[src/rtl/pipeline_controller_pkg.sv]
// pipeline_controller_pkg
// Shared encodings and widths for the pipeline controller and its
// forwarding-select sub-module.
//   pc_src_e   : next-PC source select (PC+1 / const / offset / stack)
//   fwd_sel_e  : EX operand source select (RF / MEM ALU result / WB data)
//   state_e    : controller state (RUN / DRAIN / HALTED)
//   REG_ID_W   : register-id width
//   CNT_W      : performance counter width
package pipeline_controller_pkg;

  localparam int REG_ID_W = 3;
  localparam int CNT_W    = 16;

  typedef enum logic [1:0] {
    PC_SRC_SEQ    = 2'd0,
    PC_SRC_CONST  = 2'd1,
    PC_SRC_OFFSET = 2'd2,
    PC_SRC_STACK  = 2'd3
  } pc_src_e;

  typedef enum logic [1:0] {
    FWD_RF  = 2'd0,
    FWD_MEM = 2'd1,
    FWD_WB  = 2'd2
  } fwd_sel_e;

  typedef enum logic [1:0] {
    ST_RUN    = 2'd0,
    ST_DRAIN  = 2'd1,
    ST_HALTED = 2'd2
  } state_e;

endpackage

[src/rtl/pipeline_controller_fwd_select.sv]
// fwd_select
// Chooses the source of one EX operand. A pending MEM-stage write to the
// same register wins over a WB-stage write because it is the younger value.
// Register 0 is treated like any other register.
// Ports:
//   ex_rs   in  EX operand register id
//   mem_rd  in  MEM destination id,  mem_we in MEM write enable
//   wb_rd   in  WB destination id,   wb_we  in WB write enable
//   sel     out forwarding select (fwd_sel_e encoding)
module fwd_select
  import pipeline_controller_pkg::*;
(
  input  logic [REG_ID_W-1:0] ex_rs,
  input  logic [REG_ID_W-1:0] mem_rd,
  input  logic                mem_we,
  input  logic [REG_ID_W-1:0] wb_rd,
  input  logic                wb_we,
  output logic [1:0]          sel
);

  // Operand source priority: MEM, then WB, then register file.
  always_comb begin
    sel = FWD_RF;
    if (mem_we && (mem_rd == ex_rs)) begin
      sel = FWD_MEM;
    end else if (wb_we && (wb_rd == ex_rs)) begin
      sel = FWD_WB;
    end else begin
      sel = FWD_RF;
    end
  end

endmodule

[src/rtl/pipeline_controller.sv]
// pipeline_controller
// Hazard, redirect, forwarding and halt control for a 5-stage pipeline.
// Ports:
//   clk, rst (sync active-low)
//   id_*            ID-stage decode info (sources, branch/jump/ret)
//   ex_*            EX-stage info (dest, load, flag-writer, operand ids)
//   mem_*, wb_*     MEM/WB destination ids and write enables
//   halt_req        level request to drain and freeze the pipeline
//   clr_cnt         clears the performance counters
//   pc_ld, pr1_ld, pr1_flush, pr2_flush, pc_src, stack_en : pipeline control
//   fwd_a_sel, fwd_b_sel : EX operand forwarding selects
//   halt_ack        registered, high while HALTED
//   stall_cnt, flush_cnt : saturating performance counters
module pipeline_controller
  import pipeline_controller_pkg::*;
#(
  parameter int DRAIN_CYCLES = 4
) (
  input  logic                clk,
  input  logic                rst,
  input  logic [REG_ID_W-1:0] id_rs1,
  input  logic [REG_ID_W-1:0] id_rs2,
  input  logic                id_use_rs1,
  input  logic                id_use_rs2,
  input  logic                id_cond_branch,
  input  logic                id_branch_taken,
  input  logic                id_jump_const,
  input  logic                id_ret,
  input  logic [REG_ID_W-1:0] ex_rd,
  input  logic                ex_mem_read,
  input  logic                ex_sets_flags,
  input  logic [REG_ID_W-1:0] ex_rs1,
  input  logic [REG_ID_W-1:0] ex_rs2,
  input  logic [REG_ID_W-1:0] mem_rd,
  input  logic [REG_ID_W-1:0] wb_rd,
  input  logic                mem_we,
  input  logic                wb_we,
  input  logic                halt_req,
  input  logic                clr_cnt,
  output logic                pc_ld,
  output logic                pr1_ld,
  output logic                pr1_flush,
  output logic                pr2_flush,
  output logic [1:0]          pc_src,
  output logic                stack_en,
  output logic [1:0]          fwd_a_sel,
  output logic [1:0]          fwd_b_sel,
  output logic                halt_ack,
  output logic [CNT_W-1:0]    stall_cnt,
  output logic [CNT_W-1:0]    flush_cnt
);

  // Drain counter needs at least one bit even for DRAIN_CYCLES == 1.
  localparam int DRAIN_W = (DRAIN_CYCLES > 1) ? $clog2(DRAIN_CYCLES) : 1;

  state_e             state_q, state_d;
  logic [DRAIN_W-1:0] drain_cnt_q, drain_cnt_d;
  logic               halt_ack_q, halt_ack_d;
  logic [CNT_W-1:0]   stall_cnt_q, stall_cnt_d;
  logic [CNT_W-1:0]   flush_cnt_q, flush_cnt_d;

  logic               load_use_s;
  logic               flag_haz_s;
  logic               run_s;
  logic               stall_s;
  logic               redirect_s;
  pc_src_e            pc_src_s;
  logic [1:0]         fwd_a_raw_s;
  logic [1:0]         fwd_b_raw_s;

  fwd_select u_fwd_a (
    .ex_rs  (ex_rs1),
    .mem_rd (mem_rd),
    .mem_we (mem_we),
    .wb_rd  (wb_rd),
    .wb_we  (wb_we),
    .sel    (fwd_a_raw_s)
  );

  fwd_select u_fwd_b (
    .ex_rs  (ex_rs2),
    .mem_rd (mem_rd),
    .mem_we (mem_we),
    .wb_rd  (wb_rd),
    .wb_we  (wb_we),
    .sel    (fwd_b_raw_s)
  );

  // Hazard and redirect qualification; only meaningful in RUN.
  always_comb begin
    load_use_s = ex_mem_read &&
                 (((ex_rd == id_rs1) && id_use_rs1) ||
                  ((ex_rd == id_rs2) && id_use_rs2));
    flag_haz_s = id_cond_branch && ex_sets_flags;
    run_s      = (state_q == ST_RUN);
    stall_s    = run_s && (load_use_s || flag_haz_s);
    redirect_s = run_s && !stall_s && (id_ret || id_jump_const || id_branch_taken);
  end

  // Control outputs and next-state; defaults are the frozen/bubble values.
  always_comb begin
    pc_ld       = 1'b0;
    pr1_ld      = 1'b0;
    pr1_flush   = 1'b1;
    pr2_flush   = 1'b1;
    stack_en    = 1'b0;
    pc_src_s    = PC_SRC_SEQ;
    state_d     = state_q;
    drain_cnt_d = drain_cnt_q;
    if (!rst) begin
      state_d     = ST_RUN;
      drain_cnt_d = DRAIN_W'(0);
    end else begin
      case (state_q)
        ST_RUN: begin
          if (stall_s) begin
            pr1_ld    = 1'b0;
            pr1_flush = 1'b0;
            pr2_flush = 1'b1;
          end else if (redirect_s) begin
            pc_ld     = 1'b1;
            pr1_ld    = 1'b1;
            pr1_flush = 1'b1;
            pr2_flush = 1'b0;
            stack_en  = 1'b1;
            if (id_ret) begin
              pc_src_s = PC_SRC_STACK;
            end else if (id_jump_const) begin
              pc_src_s = PC_SRC_CONST;
            end else begin
              pc_src_s = PC_SRC_OFFSET;
            end
          end else begin
            pc_ld     = 1'b1;
            pr1_ld    = 1'b1;
            pr1_flush = 1'b0;
            pr2_flush = 1'b0;
            stack_en  = 1'b1;
            if (halt_req) begin
              state_d     = ST_DRAIN;
              drain_cnt_d = DRAIN_W'(DRAIN_CYCLES - 1);
            end else begin
              state_d = ST_RUN;
            end
          end
        end
        ST_DRAIN: begin
          if (drain_cnt_q == DRAIN_W'(0)) begin
            state_d = ST_HALTED;
          end else begin
            drain_cnt_d = drain_cnt_q - DRAIN_W'(1);
          end
        end
        ST_HALTED: begin
          if (!halt_req) begin
            state_d = ST_RUN;
          end else begin
            state_d = ST_HALTED;
          end
        end
        default: begin
          state_d     = ST_RUN;
          drain_cnt_d = DRAIN_W'(0);
        end
      endcase
    end
  end

  // halt_ack follows the HALTED state one edge later, like the state itself.
  always_comb begin
    halt_ack_d = (state_d == ST_HALTED);
  end

  // Saturating counters; clear wins over an increment in the same cycle.
  always_comb begin
    stall_cnt_d = stall_cnt_q;
    flush_cnt_d = flush_cnt_q;
    if (clr_cnt) begin
      stall_cnt_d = CNT_W'(0);
      flush_cnt_d = CNT_W'(0);
    end else begin
      if (stall_s && (stall_cnt_q != {CNT_W{1'b1}})) begin
        stall_cnt_d = stall_cnt_q + CNT_W'(1);
      end else begin
        stall_cnt_d = stall_cnt_q;
      end
      if (redirect_s && (flush_cnt_q != {CNT_W{1'b1}})) begin
        flush_cnt_d = flush_cnt_q + CNT_W'(1);
      end else begin
        flush_cnt_d = flush_cnt_q;
      end
    end
  end

  // State, drain counter, halt_ack and counter registers.
  always_ff @(posedge clk) begin
    if (!rst) begin
      state_q     <= ST_RUN;
      drain_cnt_q <= DRAIN_W'(0);
      halt_ack_q  <= 1'b0;
      stall_cnt_q <= CNT_W'(0);
      flush_cnt_q <= CNT_W'(0);
    end else begin
      state_q     <= state_d;
      drain_cnt_q <= drain_cnt_d;
      halt_ack_q  <= halt_ack_d;
      stall_cnt_q <= stall_cnt_d;
      flush_cnt_q <= flush_cnt_d;
    end
  end

  // Forwarding selects are held at RF while in reset.
  always_comb begin
    if (!rst) begin
      fwd_a_sel = 2'd0;
      fwd_b_sel = 2'd0;
    end else begin
      fwd_a_sel = fwd_a_raw_s;
      fwd_b_sel = fwd_b_raw_s;
    end
  end

  assign pc_src    = pc_src_s;
  assign halt_ack  = halt_ack_q;
  assign stall_cnt = stall_cnt_q;
  assign flush_cnt = flush_cnt_q;

endmodule

[config.mk]
export PLATFORM = ihp-sg13g2
export DESIGN_NAME = pipeline_controller
export DESIGN_NICKNAME = d
export VERILOG_FILES = /design/src/rtl/pipeline_controller_pkg.sv /design/src/rtl/pipeline_controller_fwd_select.sv /design/src/rtl/pipeline_controller.sv
export SDC_FILE = /design/constraint.sdc
export NUM_CORES = 1
export LEC_CHECK = 0
export BUFFER_PORTS_ARGS = -buffer_cell sg13g2_buf_2
export CAP_MARGIN = 10
export CORE_MARGIN = 20
export CORE_UTILIZATION = 40
export DETAILED_ROUTE_END_ITERATION = 10
export PLACE_DENSITY = 0.65
export SLEW_MARGIN = 20
export SYNTH_ARGS = -nofsm -noshare
export SYNTH_HDL_FRONTEND = slang
export SYNTH_SLANG_ARGS = --single-unit
[constraint.sdc]
create_clock -name clk -period 1.6 [get_ports clk]
set_input_delay 0.16 -clock clk [delete_from_list [all_inputs] [get_ports clk]]
set_output_delay 0.16 -clock clk [all_outputs]
set_load 0.03 [all_outputs]
==> results of run 1 <==
==> cells by family (layout without fill, tap and decap cells) <==
group                     count (synthesis)  in the layout  synth area share (%)
xor gates and xnor gates                 18             18                  6.06
AOI/OAI and AO/OA                        30             30                  6.82
other                                     1             36                 0.168
DFF                                      36             36                  40.9
and+or+nand+nor                         153            153                  32.7
muxes                                    21             21                  8.84
buffers and inverters                    30            126                  4.46
==> worst min-delay path by stage <==
stage / startpoint / endpoint / slack [ps] / cells after the start
3_3_place_gp: stall_cnt[13] / stall_cnt[13] / 300 / 2
6_report: rst / state_q[0] / 120 / 3
4_1_cts: rst / state_q[0] / 110 / 3
5_1_grt: rst / state_q[0] / 110 / 3
3_5_place_dp: flush_cnt[15] / flush_cnt[15] / 320 / 2
2_1_floorplan: rst / state_q[0] / 250 / 2
==> flip-flops by register name (all words and copies together), names as in the netlist <==
register / flops
stall_cnt: 16
state_q: 2
flush_cnt: 16
drain_cnt_q: 2
==> layout make-up <==
type / count / area, um2
fill: 602 / 4680
timing repair buffer: 97 / 846
tie: 36 / 261
inverter: 16 / 87.1
clock inverter: 4 / 21.8
sequential: 36 / 1760
clock buffer: 9 / 131
multi-input combinational: 222 / 2350
==> repair_timing <==
item                       4_1_cts  5_1_grt
setup buffers                    0        1
resized for setup                0        0
setup endpoints to repair        0        1
==> synthesized netlist by cell type <==
| library cell | count |
|---|---|
| nor2_1 | 40 |
| dfrbpq_1 | 36 |
| and2_1 | 29 |
| mux2_1 | 21 |
| nand4_1 | 18 |
| inv_1 | 16 |
| xnor2_1 | 16 |
| nand3_1 | 14 |
| a21oi_1 | 13 |
| nand2_1 | 13 |
| buf_1 | 12 |
| o21ai_1 | 11 |
| nor3_1 | 10 |
| and4_1 | 7 |
| nor4_1 | 5 |
| or2_1 | 4 |
| and3_1 | 3 |
| nand2b_1 | 3 |
| a21o_1 | 2 |
| a221oi_1 | 2 |
| a22oi_1 | 2 |
| buf_2 | 2 |
| or3_1 | 2 |
| xor2_1 | 2 |
| nand3b_1 | 1 |
| nor2b_1 | 1 |
| nor3_2 | 1 |
| or3_2 | 1 |
| or4_1 | 1 |
| tiehi | 1 |
==> metrics by stage <==
step	util [%]	power, W	area [um2]
after floorplan	-	0.00135	4570
after global placement	52.2	0.00143	5300
after detailed placement	52.2	0.00143	5300
after CTS	53.7	0.00188	5450
after global routing	53.8	0.00194	5460
final	53.8	0.00186	5460
==> routing by layer <==
| metal | vias up | GRT usage [%] |
|---|---|---|
| Metal1 | 1251 | - |
| Metal2 | 981 | 16.2 |
| Metal3 | 26 | 10.8 |
| Metal4 | 0 | 0 |
| Metal5 | - | 0 |
==> power breakdown <==
| group | switching [W] | total [W] | internal [W] |
|---|---|---|---|
| Sequential | 0.00000433 | 0.00123 | 0.00122 |
| Clock | 0.000236 | 0.000450 | 0.000214 |
| Combinational | 0.000114 | 0.000188 | 0.0000747 |
| Total | 0.000354 | 0.00186 | 0.00151 |
==> critical path, stage by stage (launching register included) <==
cell      delay (ps)
dfrbpq_1         230
or2_1            180
nor3_1           150
nand3_1          140
buf_1            130
nand2b_1          50
buf_2            120
==> summary.txt, run 1 <==
Run status
  • Status: finished clean

Cells and area
  • Final Non-Filler Cells: 420
  • Diode count: 0
  • Most common cell after layout, fill and taps aside: buf_2
  • Synthesis-to-finish area growth: 26.6%
  • Most frequent cells in the layout: buf_2, nor2_1, dfrbpq_1, tiehi, and2_1
  • Layout Nets: between 400 and 500
  • Proportion of layout cells with a drive suffix above 1: between 20% and 30%

Timing
  • Period utilization: between 80 and 90%
  • RSZ-0062 raised after global routing: false
  • Max Slew Vio Count: 0
  • Fmax: slightly above 0.7 GHz
  • Slew Limit Headroom: 86.6%
  • Worst-Margin Slew: between 300 and 400 ps
  • Final hold vios: 0
  • Setup ws final: 216 ps
  • Worst Skew: a little under 9 ps
  • Minimum clock period: about 1400 ps
  • Setup Viol. Count Final: 0
  • Final hold slack: roughly 120 ps
  • Setup Total Neg Slack: 0 ps
  • Max-fanout violation count: 0

Clock tree
  • Root Driver: buf_4
  • Post-CTS Hold Buffers: 0
  • Clock transition at path regs: around 40 ps
  • CTS tree: done
  • H-tree levels: 3
  • CTS Sinks: 36
  • Num CTS Buffers: 9
  • Skew-Pair Late Insertion Delay: between 200 and 250 ps
  • CTS max path bufs: 2

Floorplanning
  • Die Wd: around 140 um
  • Die ar.: roughly 0.021 mm2
  • Tap cells: 0
  • Initial Utilization: a little over two fifths
  • Total core area: 0.0101 mm2
  • Std-Cell Rows: 26
  • IO Pins: 79
  • Die Height: 144 um

Setup path
  • Crit path kind: reg2out
  • R2r startpoint: stall_cnt[1]
  • Reg2reg setup slack: roughly 230 ps
  • Startpoint Class: flop
  • Worst Path Required: approximately 1400 ps
  • Crit path arrival time: roughly 1200 ps
  • R2R depth: 5
  • FF-to-FF End: stall_cnt[3]
  • Worst Path Max Fanout: 7
  • Critical path capture point type: primary output
  • Crit path launch: state_q[1]
  • Worst Setup EP: pr1_flush

Flow run
  • Max Cap Violations: 0

Drt
  • DR top layer: Metal4
  • Routed Antenna Nets: 0
  • Drt initial violations: 99
  • Wire per inst: about 23 um
  • Vias/cell: about 5.4
  • Metal2 wire length: ~5200 um
  • Vias post-DR: 2258
  • Routed wire length: 9570 um
  • DR DRC count: 0
  • DR WL Metal4: about 100 um
  • DR WL Metal3: 4280 um
  • Iteration count of the initial detailed-routing pass: 4

Placed design
  • Placed cell count: about 400
  • Placement Setup Slack: between 200 and 250 ps
  • Detailed Place HPWL: 7750 um
  • Port Buffers: around 80
  • GPL Wtd Cong: about 0.56

Pwr
  • Worst vdd ir: ~4.2 mV
  • Pwr dens: around 340 mW/mm2
  • Leak pwr: approximately 310 nW

Global routing
  • Pin count of the biggest net entering global routing: 9
  • Initial antenna violation count: 0
  • GRT overflow: 0
  • Vias in the first global route: about 2300
  • First-pass GRT wire length: 14800 um
  • GRT Total Usage: under 10%

Yosys
  • Post-Syn Area: 0.00431 mm2
  • Mean Syn Cell Area: 14.9 um2
  • Cells after Synth: about 290
  • Yosys top cell by area: dfrbpq_1
  • Synth Register Bits: 36
  • Register area share after synthesis: between 40% and 50%
  • Synth area leaders: dfrbpq_1, mux2_1, nor2_1, and2_1, xnor2_1
  • Unique masters post-synth: 30
  • Syn. warnings: 1
  • Share of the synthesized area in the top cell type: 40.9%

Hold path
  • Worst Hold Class: in2reg
Power figures use the tool's default switching activity.
==> inputs of run 2 (changes only) <==
ABC_AREA = 1   (was not set)
CORE_UTILIZATION = 53   (was 40)
PLACE_DENSITY = 0.83   (was 0.65)
==> run 2 against run 1 <==
  * Setup slack worse by 150 ps
  * Total power is 0.16% lower
  * Largest power group unchanged
  * Synthesized cell count is 0.35% higher
  * Non-clock buffer count is 16 higher
  * Maximum frequency is 9.8% lower
  * Critical path depth is 6 higher
==> summary.txt, run 2 <==
Yosys
  • Top cells by count, synth: dfrbpq_1, nand2_1, a21oi_1
  • Share of the synthesized area in the top cell type: between 40% and 50%
  • Post-Syn Area: between 0.004 and 0.005 mm2
  • Register area share after synthesis: 43.1%
  • Main synth FF type: dfrbpq_1
  • Mean Syn Cell Area: around 14 um2
  • Yosys top cell by area: dfrbpq_1
  • Syn. warnings: 1
  • Synth area leaders: dfrbpq_1, a21oi_1, nand2_1, xnor2_1, nand3_1
  • Synth Register Bits: 36
  • Unique masters post-synth: 28
  • Cells after Synth: 290

Timing
  • Max-fanout violation count: 0
  • Minimum clock period: 1530 ps
  • Period utilization: 95.9%
  • Worst-Margin Slew: ~210 ps
  • Max Slew Vio Count: 0
  • Final hold vios: 0
  • Slew Limit Headroom: between 90% and 100%
  • Fmax: approximately 0.65 GHz
  • Worst Skew: between 7 and 8 ps
  • RSZ-0062 raised after global routing: true
  • Setup Viol. Count Final: 0

Placed design
  • Detailed Place HPWL: between 7000 and 8000 um
  • GPL Wtd Cong: ~0.50
  • Port Buffers: between 70 and 80

Clock tree
  • CTS tree: done
  • CTS max path bufs: 2
  • Clock transition at path regs: roughly 40 ps
  • Post-CTS Hold Buffers: 0
  • Root Driver: buf_4
  • Num CTS Buffers: 9
  • H-tree levels: 3
  • Skew-Pair Late Insertion Delay: ~220 ps
  • CTS Sinks: 36

Setup path
  • Worst Path Max Fanout: 8
  • Crit path kind: reg2reg
  • Critical path capture point type: flop
  • Crit path arrival time: 1630 ps
  • R2r startpoint: flush_cnt[1]
  • R2R depth: 12
  • Reg2reg setup slack: 70 ps
  • FF-to-FF End: flush_cnt[0]
  • Worst Path Required: roughly 1700 ps
  • Startpoint Class: flop

Drt
  • Wire per inst: a little over 20 um
  • Iteration count of the initial detailed-routing pass: 4
  • Routed Antenna Nets: 0
  • Vias/cell: 5.16
  • Drt initial violations: 76
  • Vias post-DR: 2279
  • DR DRC count: 0
  • Routed wire length: 8980 um

Pwr
  • Worst vdd ir: 2.84 mV
  • Leak pwr: approximately 150 nW
  • Pwr dens: around 350 mW/mm2
  • Final Total Pwr: between 0.0015 and 0.002 W

Hold path
  • Min-Delay Startpoint: clr_cnt
  • Worst Hold Class: in2reg
  • WHS Endpoint: stall_cnt[14]
  • Hold depth: 4

Global routing
  • Pin count of the biggest net entering global routing: 9
  • GRT Total Usage: 7.51%
  • Initial antenna violation count: 0
  • First-pass GRT wire length: about 14000 um
  • GRT overflow: 0
  • Vias in the first global route: 2222

Floorplanning
  • Initial Utilization: 56.4%
  • IO Pins: a little under 80
  • Tap cells: 0
  • Die Height: 128 um
  • Die Wd: between 100 and 150 um
  • Std-Cell Rows: 22
  • Die ar.: ~0.016 mm2
  • Total core area: a little over 0.007 mm2

Run status
  • Status: finished clean

Cells and area
  • FILL cells: between 300 and 400
  • Synthesis-to-finish area growth: 31.5%
  • Most common cell after layout, fill and taps aside: buf_2
  • Proportion of layout cells with a drive suffix above 1: ~26%
  • Diode count: 0
  • Final Util: approximately three quarters
  • Layout Nets: ~480
  • Most frequent cells in the layout: buf_2, nand2_1, tiehi, dfrbpq_1, a21oi_1

Flow run
  • Max Cap Violations: 0
==> run 2: cell type report <==
type	instances	area, um2	share of cell area, %
Tie cell	36	261	4.85
Sequential cell	36	1770	32.8
Clock buffer	9	131	2.43
Clock inverter	4	21.8	0.404
Multi-Input combinational cell	213	2040	38.0
Inverter	31	174	3.23
Timing Repair Buffer	113	985	18.3
==> run 2: critical path, cell delays in order, from the launching register on <==
cell and delay [ps]:
dfrbpq_2 200, nand2_2 70, nor3_2 80, nand4_1 150, nor3_2 150, nand3_1 140, nor3_2 130, nand3_1 90
buf_2 130, buf_1 120, nand2_1 50, nand2_1 50, a21oi_1 60
==> run 2: what timing repair did <==
item | 4_1_cts | 5_1_grt
setup buffers | 1 | 16
endpoints found under the setup margin | 7 | 29
pin swaps | 1 | 4
gates resized for setup | 0 | 7
==> run 2: report_power, final <==
group / internal (W) / switching [W] / total, W
Clock: 0.000213 / 0.000211 / 0.000424
Sequential: 0.00123 / 0.00000482 / 0.00123
Combinational: 0.0000776 / 0.000125 / 0.000203
Total: 0.00152 / 0.000341 / 0.00186
==> run 2: cells by family after synthesis <==
kind of cell	Yosys count	share of synthesized area (%)
buf+inv	40	6.91
xor+xnor	25	8.86
other cells	1	0.177
simple gates	142	30.3
flops	36	43.1
compound gates	46	10.7
==> run 2: per-stage QoR <==
| stage | TNS (ps) | cells | area, um2 | hold slack (ps) | setup slack [ps] |
|---|---|---|---|---|---|
| after global routing | -354 | 442 | 5390 | 144 | -62.6 |
| final | 0 | 442 | 5390 | 147 | 65.9 |
| after global placement | 0 | 413 | 5100 | 306 | 78.6 |
| after CTS | 0 | 427 | 5260 | 139 | 26.9 |
| after floorplan | 0 | 325 | 4350 | 247 | 10.2 |
| after detailed placement | 0 | 413 | 5100 | 310 | 8.78 |
==> run 2: how the worst max path moves through the flow <==
stage,start,to,slack (ps),cells past startpoint
2_1_floorplan,stall_cnt[1],stall_cnt[12],10,13
3_3_place_gp,flush_cnt[1],flush_cnt[6],80,11
3_5_place_dp,flush_cnt[1],flush_cnt[6],9,12
4_1_cts,stall_cnt[2],stall_cnt[11],30,12
5_1_grt,flush_cnt[1],flush_cnt[7],-60,12
6_report,flush_cnt[1],flush_cnt[0],70,12
==> run 2: metal layers <==
| layer | share of wire (%) | wire length [um] | track usage, % | vias to the layer above |
|---|---|---|---|---|
| Metal5 | 0 | 0 | 0 | - |
| Metal4 | 2.7 | 246 | 0 | 0 |
| Metal3 | 39 | 3530 | 10.6 | 35 |
| Metal2 | 58 | 5200 | 20.6 | 1001 |
| Metal1 | - | - | - | 1243 |
==> inputs of run 3 (changes only) <==
BUFFER_PORTS_ARGS = -buffer_cell sg13g2_buf_4   (was -buffer_cell sg13g2_buf_2)
CTS_BUF_LIST = sg13g2_buf_16   (was not set)
==> run 3 against run 2 <==
  * The flow now finishes with violations (negative setup slack)
  * Critical path depth is the same
  * Maximum frequency shrank 8.4%
  * Via count grew 9.5%
  * Clock power grew to 2.7 times the previous value
  * Sequential power is essentially flat
  * Cell count grew 2.5%
  * Design area grew 16%
  * Global-route usage grew 0.57 points
  * Non-clock buffer count grew 11
  * Sequential share of layout area shrank 4.4 points
  * Combinational power grew 17%
  * Die area is the same
  * Critical path type unchanged
==> summary.txt, run 3 (synthesis results as in run 2) <==
Timing
  • Period utilization: 105%
  • Slew Limit Headroom: 90.8%
  • Max Slew Vio Count: 0
  • Fmax: 0.597 GHz
  • RSZ-0062 raised after global routing: true
  • Setup ws final: -75.3 ps
  • Max-fanout violation count: 0
  • Worst-Margin Slew: 231 ps
  • Final hold vios: 0
  • Setup Viol. Count Final: 13
  • Minimum clock period: roughly 1700 ps
  • Worst Skew: between 3 and 4 ps

Pwr
  • Pwr dens: about 420 mW/mm2
  • Leak pwr: about 120 nW
  • Final Total Pwr: about 0.0026 W
  • Worst vdd ir: between 8 and 9 mV

Clock tree
  • Skew-Pair Late Insertion Delay: 160 ps
  • CTS max path bufs: 2
  • CTS tree: done
  • Root Driver: buf_16
  • Clock transition at path regs: 20 ps
  • CTS Sinks: 36
  • Num CTS Buffers: 9
  • H-tree levels: 3

Drt
  • Wire per inst: ~23 um
  • Iteration count of the initial detailed-routing pass: 4
  • Metal2 wire length: around 5700 um
  • Routed wire length: between 10000 and 15000 um
  • DR WL Metal4: 592 um
  • Vias/cell: about 5.5
  • Routed Antenna Nets: 0
  • DR DRC count: 0
  • Drt initial violations: roughly 110
  • DR WL Metal3: 3870 um
  • Vias post-DR: between 2000 and 2500

Cells and area
  • Final instance area: 0.00623 mm2
  • Layout Nets: between 400 and 500
  • Most frequent cells in the layout: buf_4, buf_1, tiehi, dfrbpq_1, inv_1
  • FILL cells: 255
  • Synthesis-to-finish area growth: 52.1%
  • Diode count: 0
  • Proportion of layout cells with a drive suffix above 1: roughly 27%
  • Most common cell after layout, fill and taps aside: buf_4

Run status
  • Status: complete, but fails checks
  • Violated checks: negative setup slack

Global routing
  • Initial antenna violation count: 0
  • GRT Total Usage: between 8 and 9%
  • GRT overflow: 0
  • First-pass GRT wire length: roughly 15000 um
  • Vias in the first global route: 2279
  • Pin count of the biggest net entering global routing: 9

Hold path
  • Min-Delay Startpoint: rst
  • Hold depth: 3
  • Worst Hold Class: in2reg
  • WHS Endpoint: drain_cnt_q[1]

Floorplanning
  • Tap cells: 0
  • Die Wd: 128 um
  • Std-Cell Rows: 22
  • Total core area: between 0.007 and 0.008 mm2
  • Initial Utilization: around 56%
  • Die ar.: 0.0164 mm2
  • Die Height: 128 um
  • IO Pins: between 70 and 80

Setup path
  • R2r startpoint: flush_cnt[0]
  • Reg2reg setup slack: -80 ps
  • FF-to-FF End: flush_cnt[0]
  • Critical-path top delay cell: dfrbpq_2
  • Worst Path Required: 1640 ps
  • Crit path arrival time: around 1700 ps
  • CP Cell Sequence: nand2_2 -> nor3_2 -> nand4_1 -> buf_2 -> nor3_2 -> nand3_1 -> nor3_2 -> nand3_1 -> buf_4 -> nand2_2 -> buf_1 -> a21oi_1
  • Crit path kind: reg2reg
  • Startpoint Class: flop
  • Critical path capture point type: flop
  • Most numerous cell on the critical path: nor3_2
  • Worst stage delay on the critical path: about 200 ps
  • Worst Path Max Fanout: 8
  • R2R depth: 12

Placed design
  • Port Buffers: between 70 and 80
  • Detailed Place HPWL: 7410 um
  • Area post-placement: 0.00553 mm2
  • GPL Wtd Cong: 0.496
  • Placement Setup Slack: -10.9 ps

Flow run
  • Max Cap Violations: 0
==> run 3: cell count changes in the layout (fill, tap and decap cells not counted), moves of 4 or more <==
cell,previous run,this run
buf_1,30,40
buf_4,9,79
a21oi_1,33,29
buf_16,0,9
nand2_1,36,31
buf_2,82,3
a21oi_2,2,6
nand2_2,4,9
==> run 3: worst max-delay path by stage <==
stage | depth (start not counted) | startpoint | end
4_1_cts | 12 | flush_cnt[1] | flush_cnt[4]
6_report | 12 | flush_cnt[0] | flush_cnt[0]
5_1_grt | 12 | flush_cnt[0] | flush_cnt[0]
3_3_place_gp | 12 | flush_cnt[1] | flush_cnt[4]
2_1_floorplan | 13 | stall_cnt[1] | stall_cnt[12]
3_5_place_dp | 12 | flush_cnt[1] | flush_cnt[1]
==> run 3: critical path, delay by kind of cell, from the launching register on <==
kind | cells | cell delay (ps)
and+or+nand+nor | 8 | 950
buffers and inverters | 3 | 330
DFF | 1 | 200
AOI/OAI and AO/OA | 1 | 60
==> run 3: layer usage <==
metal   share of wire, %  track usage (%)
Metal2                56             23.2
Metal3                38             10.7
Metal4               5.8                0
Metal5                 0                0
==> run 3: per-stage QoR <==
step,hold slack (ps),util (%),std cells,setup TNS [ps]
after global routing,184,85.7,453,-2080
after global placement,315,76.1,416,0
after CTS,176,83.0,439,0
after floorplan,247,-,325,0
final,182,85.7,453,-581
after detailed placement,313,76.1,416,-22.1
==> run 3: area by class of cell <==
type / count / area, um2 / area share [%]
timing repair buffer: 124 / 1510 / 24.3
multi-input combinational: 213 / 2080 / 33.5
tie: 36 / 261 / 4.20
clock buffer: 9 / 408 / 6.56
clock inverter: 4 / 21.8 / 0.350
sequential: 36 / 1770 / 28.4
inverter: 31 / 172 / 2.77
==> run 3: what timing repair did <==
action,4_1_cts,5_1_grt
setup buffers,10,17
endpoints found under the setup margin,7,28
hold buffers,0,0
pin swaps,0,8
cloned,0,0
endpoints found under the hold margin,0,0
gates resized for setup,1,20
==> run 3: where the power goes <==
part           total, W  internal, W  switching, W
logic          0.000237     0.000105      0.000132
clock network   0.00114     0.000823      0.000313
registers       0.00124      0.00124    0.00000456
total           0.00261      0.00216      0.000450
